--- src/rtl/pe_mac_tile.sv ---
`default_nettype none
// ============================================================================
//  Module   : pe_mac_tile
//  Purpose  : Sparse multi-lane multiply-accumulate tile with a valid/ready
//             result hold. Define PE_ACC_SAT_EN for per-lane saturation.
//  Revision : 1.0 - initial release
// ============================================================================
module pe_mac_tile #(
    parameter int MFU_COUNT = 9,
    parameter int A_WIDTH   = 8,
    parameter int W_WIDTH   = 8,
    parameter int ACC_WIDTH = 24,
    parameter int SIGNED    = 1
) (
    input  logic                           clk,
    input  logic                           rst,
    input  logic                           in_valid,
    output logic                           in_ready,
    input  logic [A_WIDTH-1:0]             in_act,
    input  logic [MFU_COUNT*W_WIDTH-1:0]   in_w,
    input  logic                           in_last,
    output logic                           out_valid,
    input  logic                           out_ready,
    output logic [MFU_COUNT*ACC_WIDTH-1:0] out_acc,
    output logic [15:0]                    out_skip,
    output logic                           out_sat
);

    localparam logic [1:0] c_ST_ACCUM = 2'd0;
    localparam logic [1:0] c_ST_WAIT  = 2'd1;
    localparam logic [1:0] c_ST_HOLD  = 2'd2;

    logic [1:0]  r_state;
    logic        r_in_ready;
    logic        r_out_valid;
    logic        r_p_valid;
    logic        r_p_last;
    logic [15:0] r_skip;
    logic        w_accept;
    logic        w_act_nz;
    logic        w_out_fire;

    assign w_accept   = in_valid & r_in_ready;
    assign w_act_nz   = (in_act != '0);
    assign w_out_fire = r_out_valid & out_ready & (r_state == c_ST_HOLD);

    assign in_ready  = r_in_ready;
    assign out_valid = r_out_valid;
    assign out_skip  = r_skip;

    always_ff @(posedge clk) begin
        if (rst) begin
            r_state     <= c_ST_ACCUM;
            r_in_ready  <= 1'b1;
            r_out_valid <= 1'b0;
            r_p_valid   <= 1'b0;
            r_p_last    <= 1'b0;
            r_skip      <= 16'd0;
        end else begin
            // Zero activations never reach stage 2 but still carry the tile end.
            r_p_valid <= w_accept & w_act_nz;
            r_p_last  <= w_accept & in_last;
            case (r_state)
                c_ST_ACCUM: begin
                    if (w_accept && in_last) begin
                        r_state    <= c_ST_WAIT;
                        r_in_ready <= 1'b0;
                    end
                end
                c_ST_WAIT: begin
                    if (r_p_last) begin
                        r_state     <= c_ST_HOLD;
                        r_out_valid <= 1'b1;
                    end
                end
                c_ST_HOLD: begin
                    if (w_out_fire) begin
                        r_state     <= c_ST_ACCUM;
                        r_out_valid <= 1'b0;
                        r_in_ready  <= 1'b1;
                    end
                end
                default: begin
                    r_state     <= c_ST_ACCUM;
                    r_out_valid <= 1'b0;
                    r_in_ready  <= 1'b1;
                end
            endcase
            if (w_out_fire) begin
                r_skip <= 16'd0;
            end else if (w_accept && !w_act_nz && (r_skip != 16'hFFFF)) begin
                r_skip <= r_skip + 16'd1;
            end
        end
    end

`ifdef PE_ACC_SAT_EN
    logic [MFU_COUNT-1:0] w_lane_sat;
    logic                 r_sat;

    always_ff @(posedge clk) begin
        if (rst || w_out_fire) begin
            r_sat <= 1'b0;
        end else if (r_p_valid && (|w_lane_sat)) begin
            r_sat <= 1'b1;
        end
    end
    assign out_sat = r_sat;
`else
    assign out_sat = 1'b0;
`endif

    for (genvar i = 0; i < MFU_COUNT; i++) begin : g_lane
        logic [ACC_WIDTH-1:0] w_prod;
        logic [ACC_WIDTH-1:0] w_next;
        logic [ACC_WIDTH-1:0] r_prod;
        logic [ACC_WIDTH-1:0] r_acc;

        if (SIGNED != 0) begin : g_signed
            logic signed [A_WIDTH+W_WIDTH-1:0] w_mul;
            assign w_mul  = $signed(in_act) * $signed(in_w[i*W_WIDTH +: W_WIDTH]);
            assign w_prod = ACC_WIDTH'(w_mul);
`ifdef PE_ACC_SAT_EN
            logic [ACC_WIDTH-1:0] w_sum;
            logic                 w_ovf;
            assign w_sum  = r_acc + r_prod;
            // Overflow only when both operands share a sign the result lost.
            assign w_ovf  = (r_acc[ACC_WIDTH-1] == r_prod[ACC_WIDTH-1]) &&
                            (w_sum[ACC_WIDTH-1] != r_acc[ACC_WIDTH-1]);
            assign w_next = !w_ovf ? w_sum :
                            (r_acc[ACC_WIDTH-1] ? {1'b1, {(ACC_WIDTH-1){1'b0}}}
                                                : {1'b0, {(ACC_WIDTH-1){1'b1}}});
            assign w_lane_sat[i] = w_ovf;
`else
            assign w_next = r_acc + r_prod;
`endif
        end else begin : g_unsigned
            logic [A_WIDTH+W_WIDTH-1:0] w_mul;
            assign w_mul  = in_act * in_w[i*W_WIDTH +: W_WIDTH];
            assign w_prod = ACC_WIDTH'(w_mul);
`ifdef PE_ACC_SAT_EN
            logic [ACC_WIDTH-1:0] w_sum;
            logic                 w_carry;
            assign {w_carry, w_sum} = {1'b0, r_acc} + {1'b0, r_prod};
            assign w_next = w_carry ? {ACC_WIDTH{1'b1}} : w_sum;
            assign w_lane_sat[i] = w_carry;
`else
            assign w_next = r_acc + r_prod;
`endif
        end

        always_ff @(posedge clk) begin
            if (w_accept) begin
                r_prod <= w_prod;
            end
        end

        always_ff @(posedge clk) begin
            if (rst || w_out_fire) begin
                r_acc <= '0;
            end else if (r_p_valid) begin
                r_acc <= w_next;
            end
        end

        assign out_acc[i*ACC_WIDTH +: ACC_WIDTH] = r_acc;
    end

endmodule
`default_nettype wire

--- config.mk ---
export PLATFORM = ihp-sg13g2
export DESIGN_NAME = pe_mac_tile
export DESIGN_NICKNAME = d
export VERILOG_FILES = /design/src/rtl/pe_mac_tile.sv
export SDC_FILE = /design/constraint.sdc
export NUM_CORES = 2
export LEC_CHECK = 0
export ABC_AREA = 1
export BUFFER_PORTS_ARGS = -buffer_cell sg13g2_buf_2
export CAP_MARGIN = 20
export CORE_MARGIN = 25
export CORE_UTILIZATION = 60
export CTS_CLUSTER_DIAMETER = 40
export DETAILED_ROUTE_END_ITERATION = 10
export PLACE_DENSITY = 0.88
export SLEW_MARGIN = 20
export SYNTH_ARGS = -nofsm -noshare
export SYNTH_HDL_FRONTEND = slang
export SYNTH_SLANG_ARGS = --single-unit
export TNS_END_PERCENT = 1
--- constraint.sdc ---
create_clock -name clk -period 4.6 [get_ports clk]
set_clock_uncertainty 0.15 [all_clocks]
set_input_delay 0.92 -clock clk [delete_from_list [all_inputs] [get_ports clk]]
set_output_delay 0.92 -clock clk [all_outputs]
set_load 0.005 [all_outputs]
--- ihp-sg13g2_excerpts/config.mk ---
# Excerpt of ihp-sg13g2/config.mk
# The design's config.mk overrides what is set with ?=.
export DONT_USE_CELLS += \
sg13g2_lgcp_1 \
sg13g2_sighold \
sg13g2_slgcp_1 \
sg13g2_dfrbp_2
export CORE_MARGIN ?= 17.5
export PLACE_DENSITY ?= 0.65
export MIN_ROUTING_LAYER    ?= Metal2
export MAX_ROUTING_LAYER    ?= Metal5
--- ihp-sg13g2_excerpts/tech.lef ---
# Excerpt of ihp-sg13g2/lef/sg13g2_tech.lef
LAYER Metal2
  TYPE ROUTING ;
  DIRECTION VERTICAL ;
  PITCH 0.48 ;
  WIDTH 0.20 ;
END Metal2
LAYER Metal3
  TYPE ROUTING ;
  DIRECTION HORIZONTAL ;
  PITCH 0.42 ;
  WIDTH 0.20 ;
END Metal3
LAYER Metal4
  TYPE ROUTING ;
  DIRECTION VERTICAL ;
  PITCH 0.48 ;
  WIDTH 0.20 ;
END Metal4
LAYER Metal5
  TYPE ROUTING ;
  DIRECTION HORIZONTAL ;
  PITCH 0.42 ;
  WIDTH 0.20 ;
END Metal5
# Excerpt of ihp-sg13g2/lef/sg13g2_stdcell.lef
SITE CoreSite
  CLASS CORE ;
  SIZE 0.48 BY 3.78 ;
END CoreSite
--- ihp-sg13g2_excerpts/setRC.tcl ---
# Excerpt of ihp-sg13g2/setRC.tcl
# kohm/um and pF/um, for estimates until the routed wires are extracted.
set_layer_rc -layer Metal2 -resistance 2.53519E-03 -capacitance 1.69121E-04
set_layer_rc -layer Metal3 -resistance 1.54329E-03 -capacitance 1.82832E-04
set_layer_rc -layer Metal4 -resistance 6.31424E-04 -capacitance 1.66454E-04
set_layer_rc -layer Metal5 -resistance 6.84051E-04 -capacitance 8.57431E-05
set_wire_rc -signal -resistance 2.07259E-03 -capacitance 1.73072E-04
set_wire_rc -clock -resistance 2.48603E-03 -capacitance 1.44812E-04
--- ihp-sg13g2_excerpts/cells.lib ---
/* An excerpt, not the whole library; the values are those that the flow read. Cells: for some kinds
   of gate, the type with the most total area after synthesis. Some cells of the worst setup path
   after synthesis are included. Some of that path's arcs have their delay table, with only the
   index points near the path's slews and loads. Where several tables fit an arc's edges, the
   slowest sets its delay; tables that set no delay on this path are left out. Everything else is
   left out. */
/* ihp-sg13g2/lib/sg13g2_stdcell_typ_1p20V_25C.lib */
library (sg13g2_stdcell_typ_1p20V_25C) {
  delay_model : table_lookup;
  capacitive_load_unit (1,pf);
  leakage_power_unit : "1pW";
  time_unit : "1ns";
  voltage_unit : "1V";
  input_threshold_pct_fall : 50;
  input_threshold_pct_rise : 50;
  nom_temperature : 25;
  nom_voltage : 1.2;
  output_threshold_pct_fall : 50;
  output_threshold_pct_rise : 50;
  slew_lower_threshold_pct_fall : 20;
  slew_lower_threshold_pct_rise : 20;
  slew_upper_threshold_pct_fall : 80;
  slew_upper_threshold_pct_rise : 80;
  operating_conditions (sg13g2_stdcell_typ_1p20V_25C) {
    process : 1;
    temperature : 25;
    voltage : 1.2;
  }
  lu_table_template (TIMING_DELAY_7x7ds1) {
    variable_1 : input_net_transition;
    variable_2 : total_output_net_capacitance;
  }
  cell (sg13g2_buf_16) {
    area : 45.36;
    pin (X) {
      direction : "output";
      function : "A";
      timing () {
        related_pin : "A";
        timing_sense : positive_unate;
        timing_type : combinational;
        cell_fall (TIMING_DELAY_7x7ds1) {
          index_1 ("0.0186, 0.0966, 0.174");
          index_2 ("0.001, 0.3744");
          values ( \
            "0.0631229, 0.12956", \
            "0.100157, 0.167888", \
            "0.124746, 0.194519" \
          );
        }
      }
    }
    pin (A) {
      direction : "input";
      capacitance : 0.0170499;
    }
  }
  cell (sg13g2_buf_8) {
    area : 23.5872;
    pin (X) {
      direction : "output";
      function : "A";
      timing () {
        related_pin : "A";
        timing_sense : positive_unate;
        timing_type : combinational;
        cell_fall (TIMING_DELAY_7x7ds1) {
          index_1 ("0.0186, 0.0966, 0.174");
          index_2 ("0.001, 0.1872, 0.312");
          values ( \
            "0.0630408, 0.128584, 0.164302", \
            "0.100198, 0.166951, 0.202729", \
            "0.124937, 0.193854, 0.229647" \
          );
        }
      }
    }
    pin (A) {
      direction : "input";
      capacitance : 0.00856578;
    }
  }
  cell (sg13g2_dfrbpq_1) {
    area : 48.9888;
    cell_leakage_power : 510.516;
    pin (Q) {
      direction : "output";
      function : "IQ";
    }
    pin (CLK) {
      direction : "input";
      capacitance : 0.00276968;
    }
    pin (D) {
      direction : "input";
      capacitance : 0.00141962;
    }
    pin (RESET_B) {
      direction : "input";
      capacitance : 0.00508666;
    }
    ff (IQ,IQN) {
      clear : "RESET_B'";
      clocked_on : "CLK";
      next_state : "D";
    }
  }
  cell (sg13g2_nand2_1) {
    area : 7.2576;
    cell_leakage_power : 81.2456;
    pin (Y) {
      direction : "output";
      function : "!(A*B)";
    }
    pin (A) {
      direction : "input";
      capacitance : 0.00288593;
    }
    pin (B) {
      direction : "input";
      capacitance : 0.00297812;
    }
  }
  cell (sg13g2_nand2_2) {
    area : 10.8864;
    pin (Y) {
      direction : "output";
      function : "!(A*B)";
      timing () {
        related_pin : "A";
        timing_sense : negative_unate;
        timing_type : combinational;
        cell_rise (TIMING_DELAY_7x7ds1) {
          index_1 ("0.0186, 0.0966");
          index_2 ("0.001, 0.0468");
          values ( \
            "0.0204448, 0.0866931", \
            "0.0389719, 0.129352" \
          );
        }
      }
    }
    pin (A) {
      direction : "input";
      capacitance : 0.00559162;
    }
    pin (B) {
      direction : "input";
      capacitance : 0.00571313;
    }
  }
  cell (sg13g2_nand3_1) {
    area : 9.072;
    pin (Y) {
      direction : "output";
      function : "!(A*B*C)";
      timing () {
        related_pin : "A";
        timing_sense : negative_unate;
        timing_type : combinational;
        cell_rise (TIMING_DELAY_7x7ds1) {
          index_1 ("0.0186, 0.0966, 0.174");
          index_2 ("0.001, 0.0234");
          values ( \
            "0.0256186, 0.0893872", \
            "0.0492942, 0.132368", \
            "0.0610425, 0.166523" \
          );
        }
      }
    }
    pin (A) {
      direction : "input";
      capacitance : 0.00287977;
    }
    pin (B) {
      direction : "input";
      capacitance : 0.00300949;
    }
    pin (C) {
      direction : "input";
      capacitance : 0.00297917;
    }
  }
  cell (sg13g2_nor2_1) {
    area : 7.2576;
    pin (Y) {
      direction : "output";
      function : "!(A+B)";
      timing () {
        related_pin : "A";
        timing_sense : negative_unate;
        timing_type : combinational;
        cell_rise (TIMING_DELAY_7x7ds1) {
          index_1 ("0.0186, 0.0966");
          index_2 ("0.001, 0.0234");
          values ( \
            "0.0419479, 0.172917", \
            "0.0656106, 0.20404" \
          );
        }
      }
    }
    pin (A) {
      direction : "input";
      capacitance : 0.00304068;
    }
    pin (B) {
      direction : "input";
      capacitance : 0.00291906;
    }
  }
  cell (sg13g2_xnor2_1) {
    area : 14.5152;
    cell_leakage_power : 194.767;
    pin (Y) {
      direction : "output";
      function : "!(A^B)";
      timing () {
        related_pin : "A";
        timing_sense : positive_unate;
        timing_type : combinational;
        when : "B";
        cell_rise (TIMING_DELAY_7x7ds1) {
          index_1 ("0.0966, 0.174");
          index_2 ("0.001, 0.0234");
          values ( \
            "0.10391, 0.172873", \
            "0.125105, 0.195179" \
          );
        }
      }
    }
    pin (A) {
      direction : "input";
      capacitance : 0.00562179;
    }
    pin (B) {
      direction : "input";
      capacitance : 0.00508831;
    }
  }
  cell (sg13g2_xor2_1) {
    area : 14.5152;
    pin (X) {
      direction : "output";
      function : "(A^B)";
      timing () {
        related_pin : "B";
        timing_sense : positive_unate;
        timing_type : combinational;
        when : "!A";
        cell_rise (TIMING_DELAY_7x7ds1) {
          index_1 ("0.0966, 0.174, 0.3294");
          index_2 ("0.001, 0.0234");
          values ( \
            "0.106176, 0.236836", \
            "0.127468, 0.258204", \
            "0.158904, 0.289961" \
          );
        }
      }
    }
    pin (A) {
      direction : "input";
      capacitance : 0.00574527;
    }
    pin (B) {
      direction : "input";
      capacitance : 0.00513561;
    }
  }
}
# The excerpt's cells in the synthesized netlist
[synth_cells_by_type]
columns = ["cell_type", "n", "area_um2"]
rows = [
  ["dfrbpq_1", 382, 18713.7],
  ["xnor2_1", 855, 12410.5],
  ["nand2_1", 1466, 10639.6],
  ["xor2_1", 464, 6735.1],
  ["nor2_1", 744, 5399.7],
  ["nand3_1", 275, 2494.8],
  ["buf_16", 23, 1043.3],
  ["buf_8", 42, 990.7],
  ["nand2_2", 85, 925.3],
  ["other types (27)", 2709, 22566.2],
  ["total", 7045, 81918.8],
]

# Cell delays on the worst setup path before layout
# Ideal clock, no wire load.
[synth_launch]
path_type = "input port to flip-flop"
input_arrival_ns = 0.9200
[synth_arcs]
columns = ["cell_type", "pins", "edges", "input_transition_ns", "load_pF", "cell_delay_ns", "out_arrival_ns"]
rows = [
  ["buf_8", "A->X", "fall->fall", 0.0000, 0.0253, 0.0627, 0.9827],
  ["buf_16", "A->X", "fall->fall", 0.0244, 0.0476, 0.0742, 1.0569],
  ["buf_16", "A->X", "fall->fall", 0.0250, 0.0451, 0.0740, 1.1309],
  ["buf_16", "A->X", "fall->fall", 0.0246, 0.0506, 0.0748, 1.2057],
  ["buf_16", "A->X", "fall->fall", 0.0256, 0.0340, 0.0723, 1.2781],
  ["buf_8", "A->X", "fall->fall", 0.0226, 0.0287, 0.0747, 1.3528],
  ["nor2_1", "A->Y", "fall->rise", 0.0264, 0.0051, 0.0685, 1.4212],
  ["xnor2_1", "B->Y", "rise->rise", 0.0626, 0.0081, 0.1077, 1.5289],
  ["xnor2_1", "B->Y", "rise->rise", 0.1018, 0.0080, 0.1230, 1.6519],
  ["xnor2_1", "A->Y", "rise->rise", 0.1058, 0.0079, 0.1278, 1.7797],
  ["xor2_1", "B->X", "rise->rise", 0.1045, 0.0084, 0.1515, 1.9313],
  ["xor2_1", "A->X", "rise->rise", 0.1025, 0.0079, 0.1517, 2.0830],
  ["(+3 left out)", "n/a", "n/a", "n/a", "n/a", "n/a", "n/a"],
  ["xor2_1", "B->X", "rise->rise", 0.0990, 0.0088, 0.1520, 2.6750],
  ["nand2_1", "B->Y", "rise->fall", 0.1021, 0.0055, 0.0821, 2.7571],
  ["nand2_2", "A->Y", "fall->rise", 0.0520, 0.0080, 0.0401, 2.7972],
  ["nand2_1", "A->Y", "rise->fall", 0.0369, 0.0028, 0.0436, 2.8408],
  ["nand2_1", "A->Y", "fall->rise", 0.0387, 0.0080, 0.0500, 2.8908],
  ["nand2_1", "A->Y", "rise->fall", 0.0495, 0.0055, 0.0595, 2.9504],
  ["nand2_2", "A->Y", "fall->rise", 0.0524, 0.0108, 0.0449, 2.9952],
  ["nand2_2", "A->Y", "rise->fall", 0.0427, 0.0057, 0.0452, 3.0404],
  ["nand2_1", "A->Y", "fall->rise", 0.0415, 0.0057, 0.0436, 3.0840],
  ["nand2_2", "A->Y", "rise->fall", 0.0445, 0.0057, 0.0457, 3.1297],
  ["nand3_1", "A->Y", "fall->rise", 0.0388, 0.0029, 0.0377, 3.1674],
  ["nand2_1", "A->Y", "rise->fall", 0.0452, 0.0014, 0.0398, 3.2073],
]
[synth_path_end]
t_arrival_ns = 3.2073
t_required_ns = 4.3299
setup_slack_ns = 1.1226

==> report_table.html <==
<table>
<tr><th>Metric</th><th>Value</th></tr>
<tr><th colspan="2">Status</th></tr>
<tr><td>Status</td><td>finished with violations</td></tr>
<tr><td>Violated checks</td><td>max-fanout violations</td></tr>
<tr><th colspan="2">Clocking</th></tr>
<tr><td>Total setup buffers inserted after CTS</td><td>0</td></tr>
<tr><td>TritonCTS clock tree</td><td>built</td></tr>
<tr><td>Later-pin clock latency in the skew report</td><td>between 0.3 and 0.4 ns</td></tr>
<tr><td>Post-cts sizing count</td><td>0</td></tr>
<tr><td>Clock tree sinks</td><td>382</td></tr>
<tr><td>Clock buffer depth</td><td>3</td></tr>
<tr><td>Number of CTS-inserted buffers</td><td>~100</td></tr>
<tr><td>Clock transition at path regs</td><td>roughly 0.020 ns</td></tr>
<tr><td>Clock root buffer</td><td>sg13g2_buf_16</td></tr>
<tr><td>Total of hold buffers inserted after clock tree synthesis</td><td>0</td></tr>
<tr><td>Number of H-tree levels</td><td>4</td></tr>
<tr><th colspan="2">Route</th></tr>
<tr><td>Overall routed net length</td><td>~170,000 µm</td></tr>
<tr><td>Post-detailed-route count of antenna-violating nets</td><td>0</td></tr>
<tr><td>Via density</td><td>roughly 5.7</td></tr>
<tr><td>Routed wirelength normalized by instance count</td><td>21.3 µm</td></tr>
<tr><td>Starting DRC count in detailed routing</td><td>roughly 2,800</td></tr>
<tr><td>Detailed-route DRC error count</td><td>0</td></tr>
<tr><td>Via count</td><td>44,600</td></tr>
<tr><td>Count of TritonRoute iterations in the first routing pass</td><td>7</td></tr>
<tr><th colspan="2">Yosys</th></tr>
<tr><td>Leading post-synthesis cells by instance count</td><td>1,466 x sg13g2_nand2_1, 855 x sg13g2_xnor2_1, 744 x sg13g2_nor2_1, 623 x sg13g2_inv_1, 600 x sg13g2_a21oi_1</td></tr>
<tr><td>Post-synthesis cell area</td><td>slightly above 0.08 mm²</td></tr>
<tr><td>Cell count after synthesis</td><td>7,045</td></tr>
<tr><td>Post-synthesis sequential element count</td><td>approximately 380</td></tr>
<tr><td>Cell taking the most area after synthesis</td><td>sg13g2_dfrbpq_1</td></tr>
<tr><td>Share of the synthesized area in the top cell type</td><td>0.228</td></tr>
<tr><td>Largest cells by area after synthesis</td><td>sg13g2_dfrbpq_1 23%, sg13g2_xnor2_1 15%, sg13g2_nand2_1 13%</td></tr>
<tr><td>Synth warn</td><td>1</td></tr>
<tr><td>Dominant register cell in the synthesized netlist</td><td>sg13g2_dfrbpq_1</td></tr>
<tr><td>Count of different cell masters after synthesis</td><td>36</td></tr>
<tr><td>Most numerous cell in the Yosys netlist</td><td>sg13g2_nand2_1</td></tr>
<tr><td>Post-synthesis sequential area ratio</td><td>0.228</td></tr>
<tr><td>Mean Syn Cell Area</td><td>roughly 12 µm²</td></tr>
<tr><th colspan="2">Finish</th></tr>
<tr><td>Number of antenna repair diodes</td><td>0</td></tr>
<tr><td>Share of the core filled with cells in the final layout</td><td>0.675</td></tr>
<tr><td>Nets@finish</td><td>7,858</td></tr>
<tr><td>Layout overhead on the synthesized area</td><td>11.3%</td></tr>
<tr><td>Count of non-filler cells in the finished layout</td><td>around 7,800</td></tr>
<tr><td>Proportion of layout cells with a drive suffix above 1</td><td>0.0744</td></tr>
<tr><th colspan="2">Timing</th></tr>
<tr><td>Final-report setup violation count</td><td>0</td></tr>
<tr><td>Slew at the pin closest to its max-slew limit</td><td>between 0.5 and 0.6 ns</td></tr>
<tr><td>Headroom to the max-slew limit</td><td>0.775</td></tr>
<tr><td>Fmax</td><td>266 MHz</td></tr>
<tr><td>Number of pins exceeding their max-slew limit in the final report</td><td>0</td></tr>
<tr><td>Crit share post-route</td><td>0.816</td></tr>
<tr><td>Setup repair after global routing missed its margin</td><td>no</td></tr>
<tr><td>Minimum clock period after layout</td><td>roughly 3.8 ns</td></tr>
<tr><td>Worst hold slack after final layout</td><td>between 0.15 and 0.2 ns</td></tr>
<tr><td>Aggregate negative setup slack</td><td>0 ns</td></tr>
<tr><td>Pins over their fanout limit</td><td>1</td></tr>
<tr><td>Final count of hold timing violations</td><td>0</td></tr>
<tr><th colspan="2">GRT</th></tr>
<tr><td>Global-route wire length before repair</td><td>~260,000 µm</td></tr>
<tr><td>Largest net degree at the start of global routing</td><td>17</td></tr>
<tr><td>Initial antenna violation count</td><td>0</td></tr>
<tr><td>Via count of the first global-routing pass</td><td>about 42,000</td></tr>
<tr><td>GRT Util Overall</td><td>0.120</td></tr>
<tr><td>Total gr overflow</td><td>0</td></tr>
<tr><th colspan="2">Die</th></tr>
<tr><td>Std cell rows</td><td>97</td></tr>
<tr><td>Die height</td><td>~420 µm</td></tr>
<tr><td>Die Width</td><td>roughly 420 µm</td></tr>
<tr><td>Tapcell count</td><td>0</td></tr>
<tr><td>Effective utilization at floorplan</td><td>0.606</td></tr>
<tr><td>Number of top-level design ports</td><td>320</td></tr>
<tr><td>Total core area</td><td>between 0.1 and 0.15 mm²</td></tr>
<tr><td>Die Footprint</td><td>0.176 mm²</td></tr>
<tr><th colspan="2">Pwr</th></tr>
<tr><td>Net Sw Frac</td><td>0.344</td></tr>
<tr><td>Clock share of power</td><td>0.271</td></tr>
<tr><td>Part of the total power dissipated in sequential elements</td><td>0.294</td></tr>
<tr><td>Max VDD drop</td><td>11,900 µV</td></tr>
<tr><td>Power density over cell area</td><td>~220 mW/mm²</td></tr>
<tr><td>Internal power component</td><td>around 13 mW</td></tr>
<tr><td>Part of the total power dissipated in combinational logic</td><td>0.435</td></tr>
<tr><td>Net switching power</td><td>about 7.0 mW</td></tr>
<tr><td>Leak Pwr</td><td>between 3000 and 4000 nW</td></tr>
<tr><th colspan="2">Critical path</th></tr>
<tr><td>Startpoint of the worst register-to-register path</td><td>g_lane[4].r_acc[1]</td></tr>
<tr><td>Start point of the critical path</td><td>in_act[3]</td></tr>
<tr><td>Largest fanout of any net on the critical path</td><td>8</td></tr>
<tr><td>Critical path start-end classification</td><td>in -&gt; reg</td></tr>
<tr><td>Number of cell instances on the worst register-to-register path</td><td>27</td></tr>
<tr><td>CP most frequent cell</td><td>sg13g2_nand2_1</td></tr>
<tr><td>Worst flop-to-flop path endpoint</td><td>g_lane[4].r_acc[23]</td></tr>
<tr><td>CP peak stage delay</td><td>0.25 ns</td></tr>
<tr><td>Destination of the critical timing path</td><td>g_lane[4].r_prod[14]</td></tr>
<tr><td>Kind of start point of the critical path</td><td>input port</td></tr>
<tr><td>Standard cell with the maximum stage delay on the critical path</td><td>sg13g2_buf_1</td></tr>
<tr><td>Arrival time worst endpoint</td><td>3.82 ns</td></tr>
<tr><td>CP Data Required Time</td><td>4.67 ns</td></tr>
<tr><td>Slack of the worst reg-to-reg path</td><td>between 1.5 and 2 ns</td></tr>
<tr><td>Critical path endpoint category</td><td>register</td></tr>
<tr><th colspan="2">Worst hold path</th></tr>
<tr><td>Worst hold path type</td><td>reg -&gt; reg</td></tr>
<tr><td>Hold path depth</td><td>2</td></tr>
<tr><th colspan="2">Placement</th></tr>
<tr><td>Weighted congestion at the end of routability-driven global placement</td><td>roughly 0.54</td></tr>
<tr><td>Number of cells after detailed placement</td><td>about 7,700</td></tr>
<tr><td>HPWL after detailed placement</td><td>136,000 µm</td></tr>
<tr><td>Port Buffer Count</td><td>around 320</td></tr>
<tr><th colspan="2">Flow run</th></tr>
<tr><td>Number of max-cap violations</td><td>0</td></tr>
</table>
## worst max-delay path: cells and delay by family
family,cells,cell delay (ns)
xor+xnor,5,0.68
buf+inv,3,0.61
simple gates,20,1.44
compound gates,1,0.13
## through the flow
step           power [mW]  cell area [µm²]  worst slack, ns
2_1_floorplan        13.1            84700             1.12
3_3_place_gp         14.2            85200            0.673
3_5_place_dp         14.6            85200            0.557
4_1_cts              20.2            91200            0.982
5_1_grt              21.4            91200            0.605
6_report             20.2            91200            0.846
## kinds of logic after synthesis
family                    count (synthesis)  share of synthesized area
and+or+nand+nor                        3158                      0.304
xor gates and xnor gates               1319                      0.234
AOI/OAI and AO/OA                      1185                      0.136
buffers and inverters                   999                     0.0972
DFF                                     382                      0.228
other                                     2                   0.000177
## metal layers
layer   wire length, µm  share of wire  GRT usage  vias to the layer above
Metal1                -              -          -                    23500
Metal2            88500           0.53      0.308                    19500
Metal3            68400           0.41      0.181                     1687
Metal4             9950          0.060    0.00298                       23
Metal5              297         0.0018          0                        -
## final cells by class
class | count | area, µm²
multi-input cells | 5662 | 55200
fillers | 6890 | 43900
tie cells | 383 | 2780
flip-flops and latches | 382 | 18700
clock buffers | 133 | 5730
clock inverters | 36 | 254
repair buffers | 615 | 5060
inverters | 630 | 3460
## flip-flops by register name, indices dropped and copies added (netlist names)
signal	cells
out_valid	1
in_ready	1
r_p_valid	1
out_skip	16
r_state	2
g_lane.r_acc	216
r_p_last	1
g_lane.r_prod	144
## placed cells by master (no fill, tap or decap), drive strengths merged
master / synthesis / routed
and3: 5 / 5
nand2: 1551 / 1551
tiehi: 1 / 382
nor4: 2 / 2
nor2: 749 / 749
xor2: 464 / 464
o21ai: 457 / 457
a221oi: 6 / 6
and2: 70 / 70
xnor2: 855 / 855
inv: 630 / 666
or2: 40 / 40
a21o: 86 / 86
tielo: 1 / 1
nor2b: 194 / 194
a22oi: 35 / 35
a21oi: 601 / 601
nor3: 66 / 66
buf: 369 / 748
nand3b: 12 / 12
nand3: 275 / 275
nand2b: 180 / 180
nand4: 14 / 14
dfrbpq: 382 / 382
## how the worst min path moves through the flow
stage                    startpoint              endpoint  slack [ns]
2_1_floorplan  g_lane[8].r_prod[13]  g_lane[8].r_prod[13]        0.13
3_3_place_gp            out_skip[1]           out_skip[1]        0.14
3_5_place_dp            out_skip[1]           out_skip[1]        0.14
4_1_cts                 out_skip[1]           out_skip[1]        0.15
5_1_grt        g_lane[8].r_prod[13]  g_lane[8].r_prod[13]        0.17
6_report                out_skip[1]           out_skip[1]        0.15
## power by group through the flow
stage	sequential [mW]	combinational, mW	clock [mW]
3_3_place_gp	5.95	8.26	0
2_1_floorplan	5.75	7.37	0
3_5_place_dp	5.97	8.62	0
5_1_grt	6.02	9.75	5.66
4_1_cts	5.95	8.73	5.50
6_report	5.95	8.80	5.47
Power figures use the tool's default switching activity.
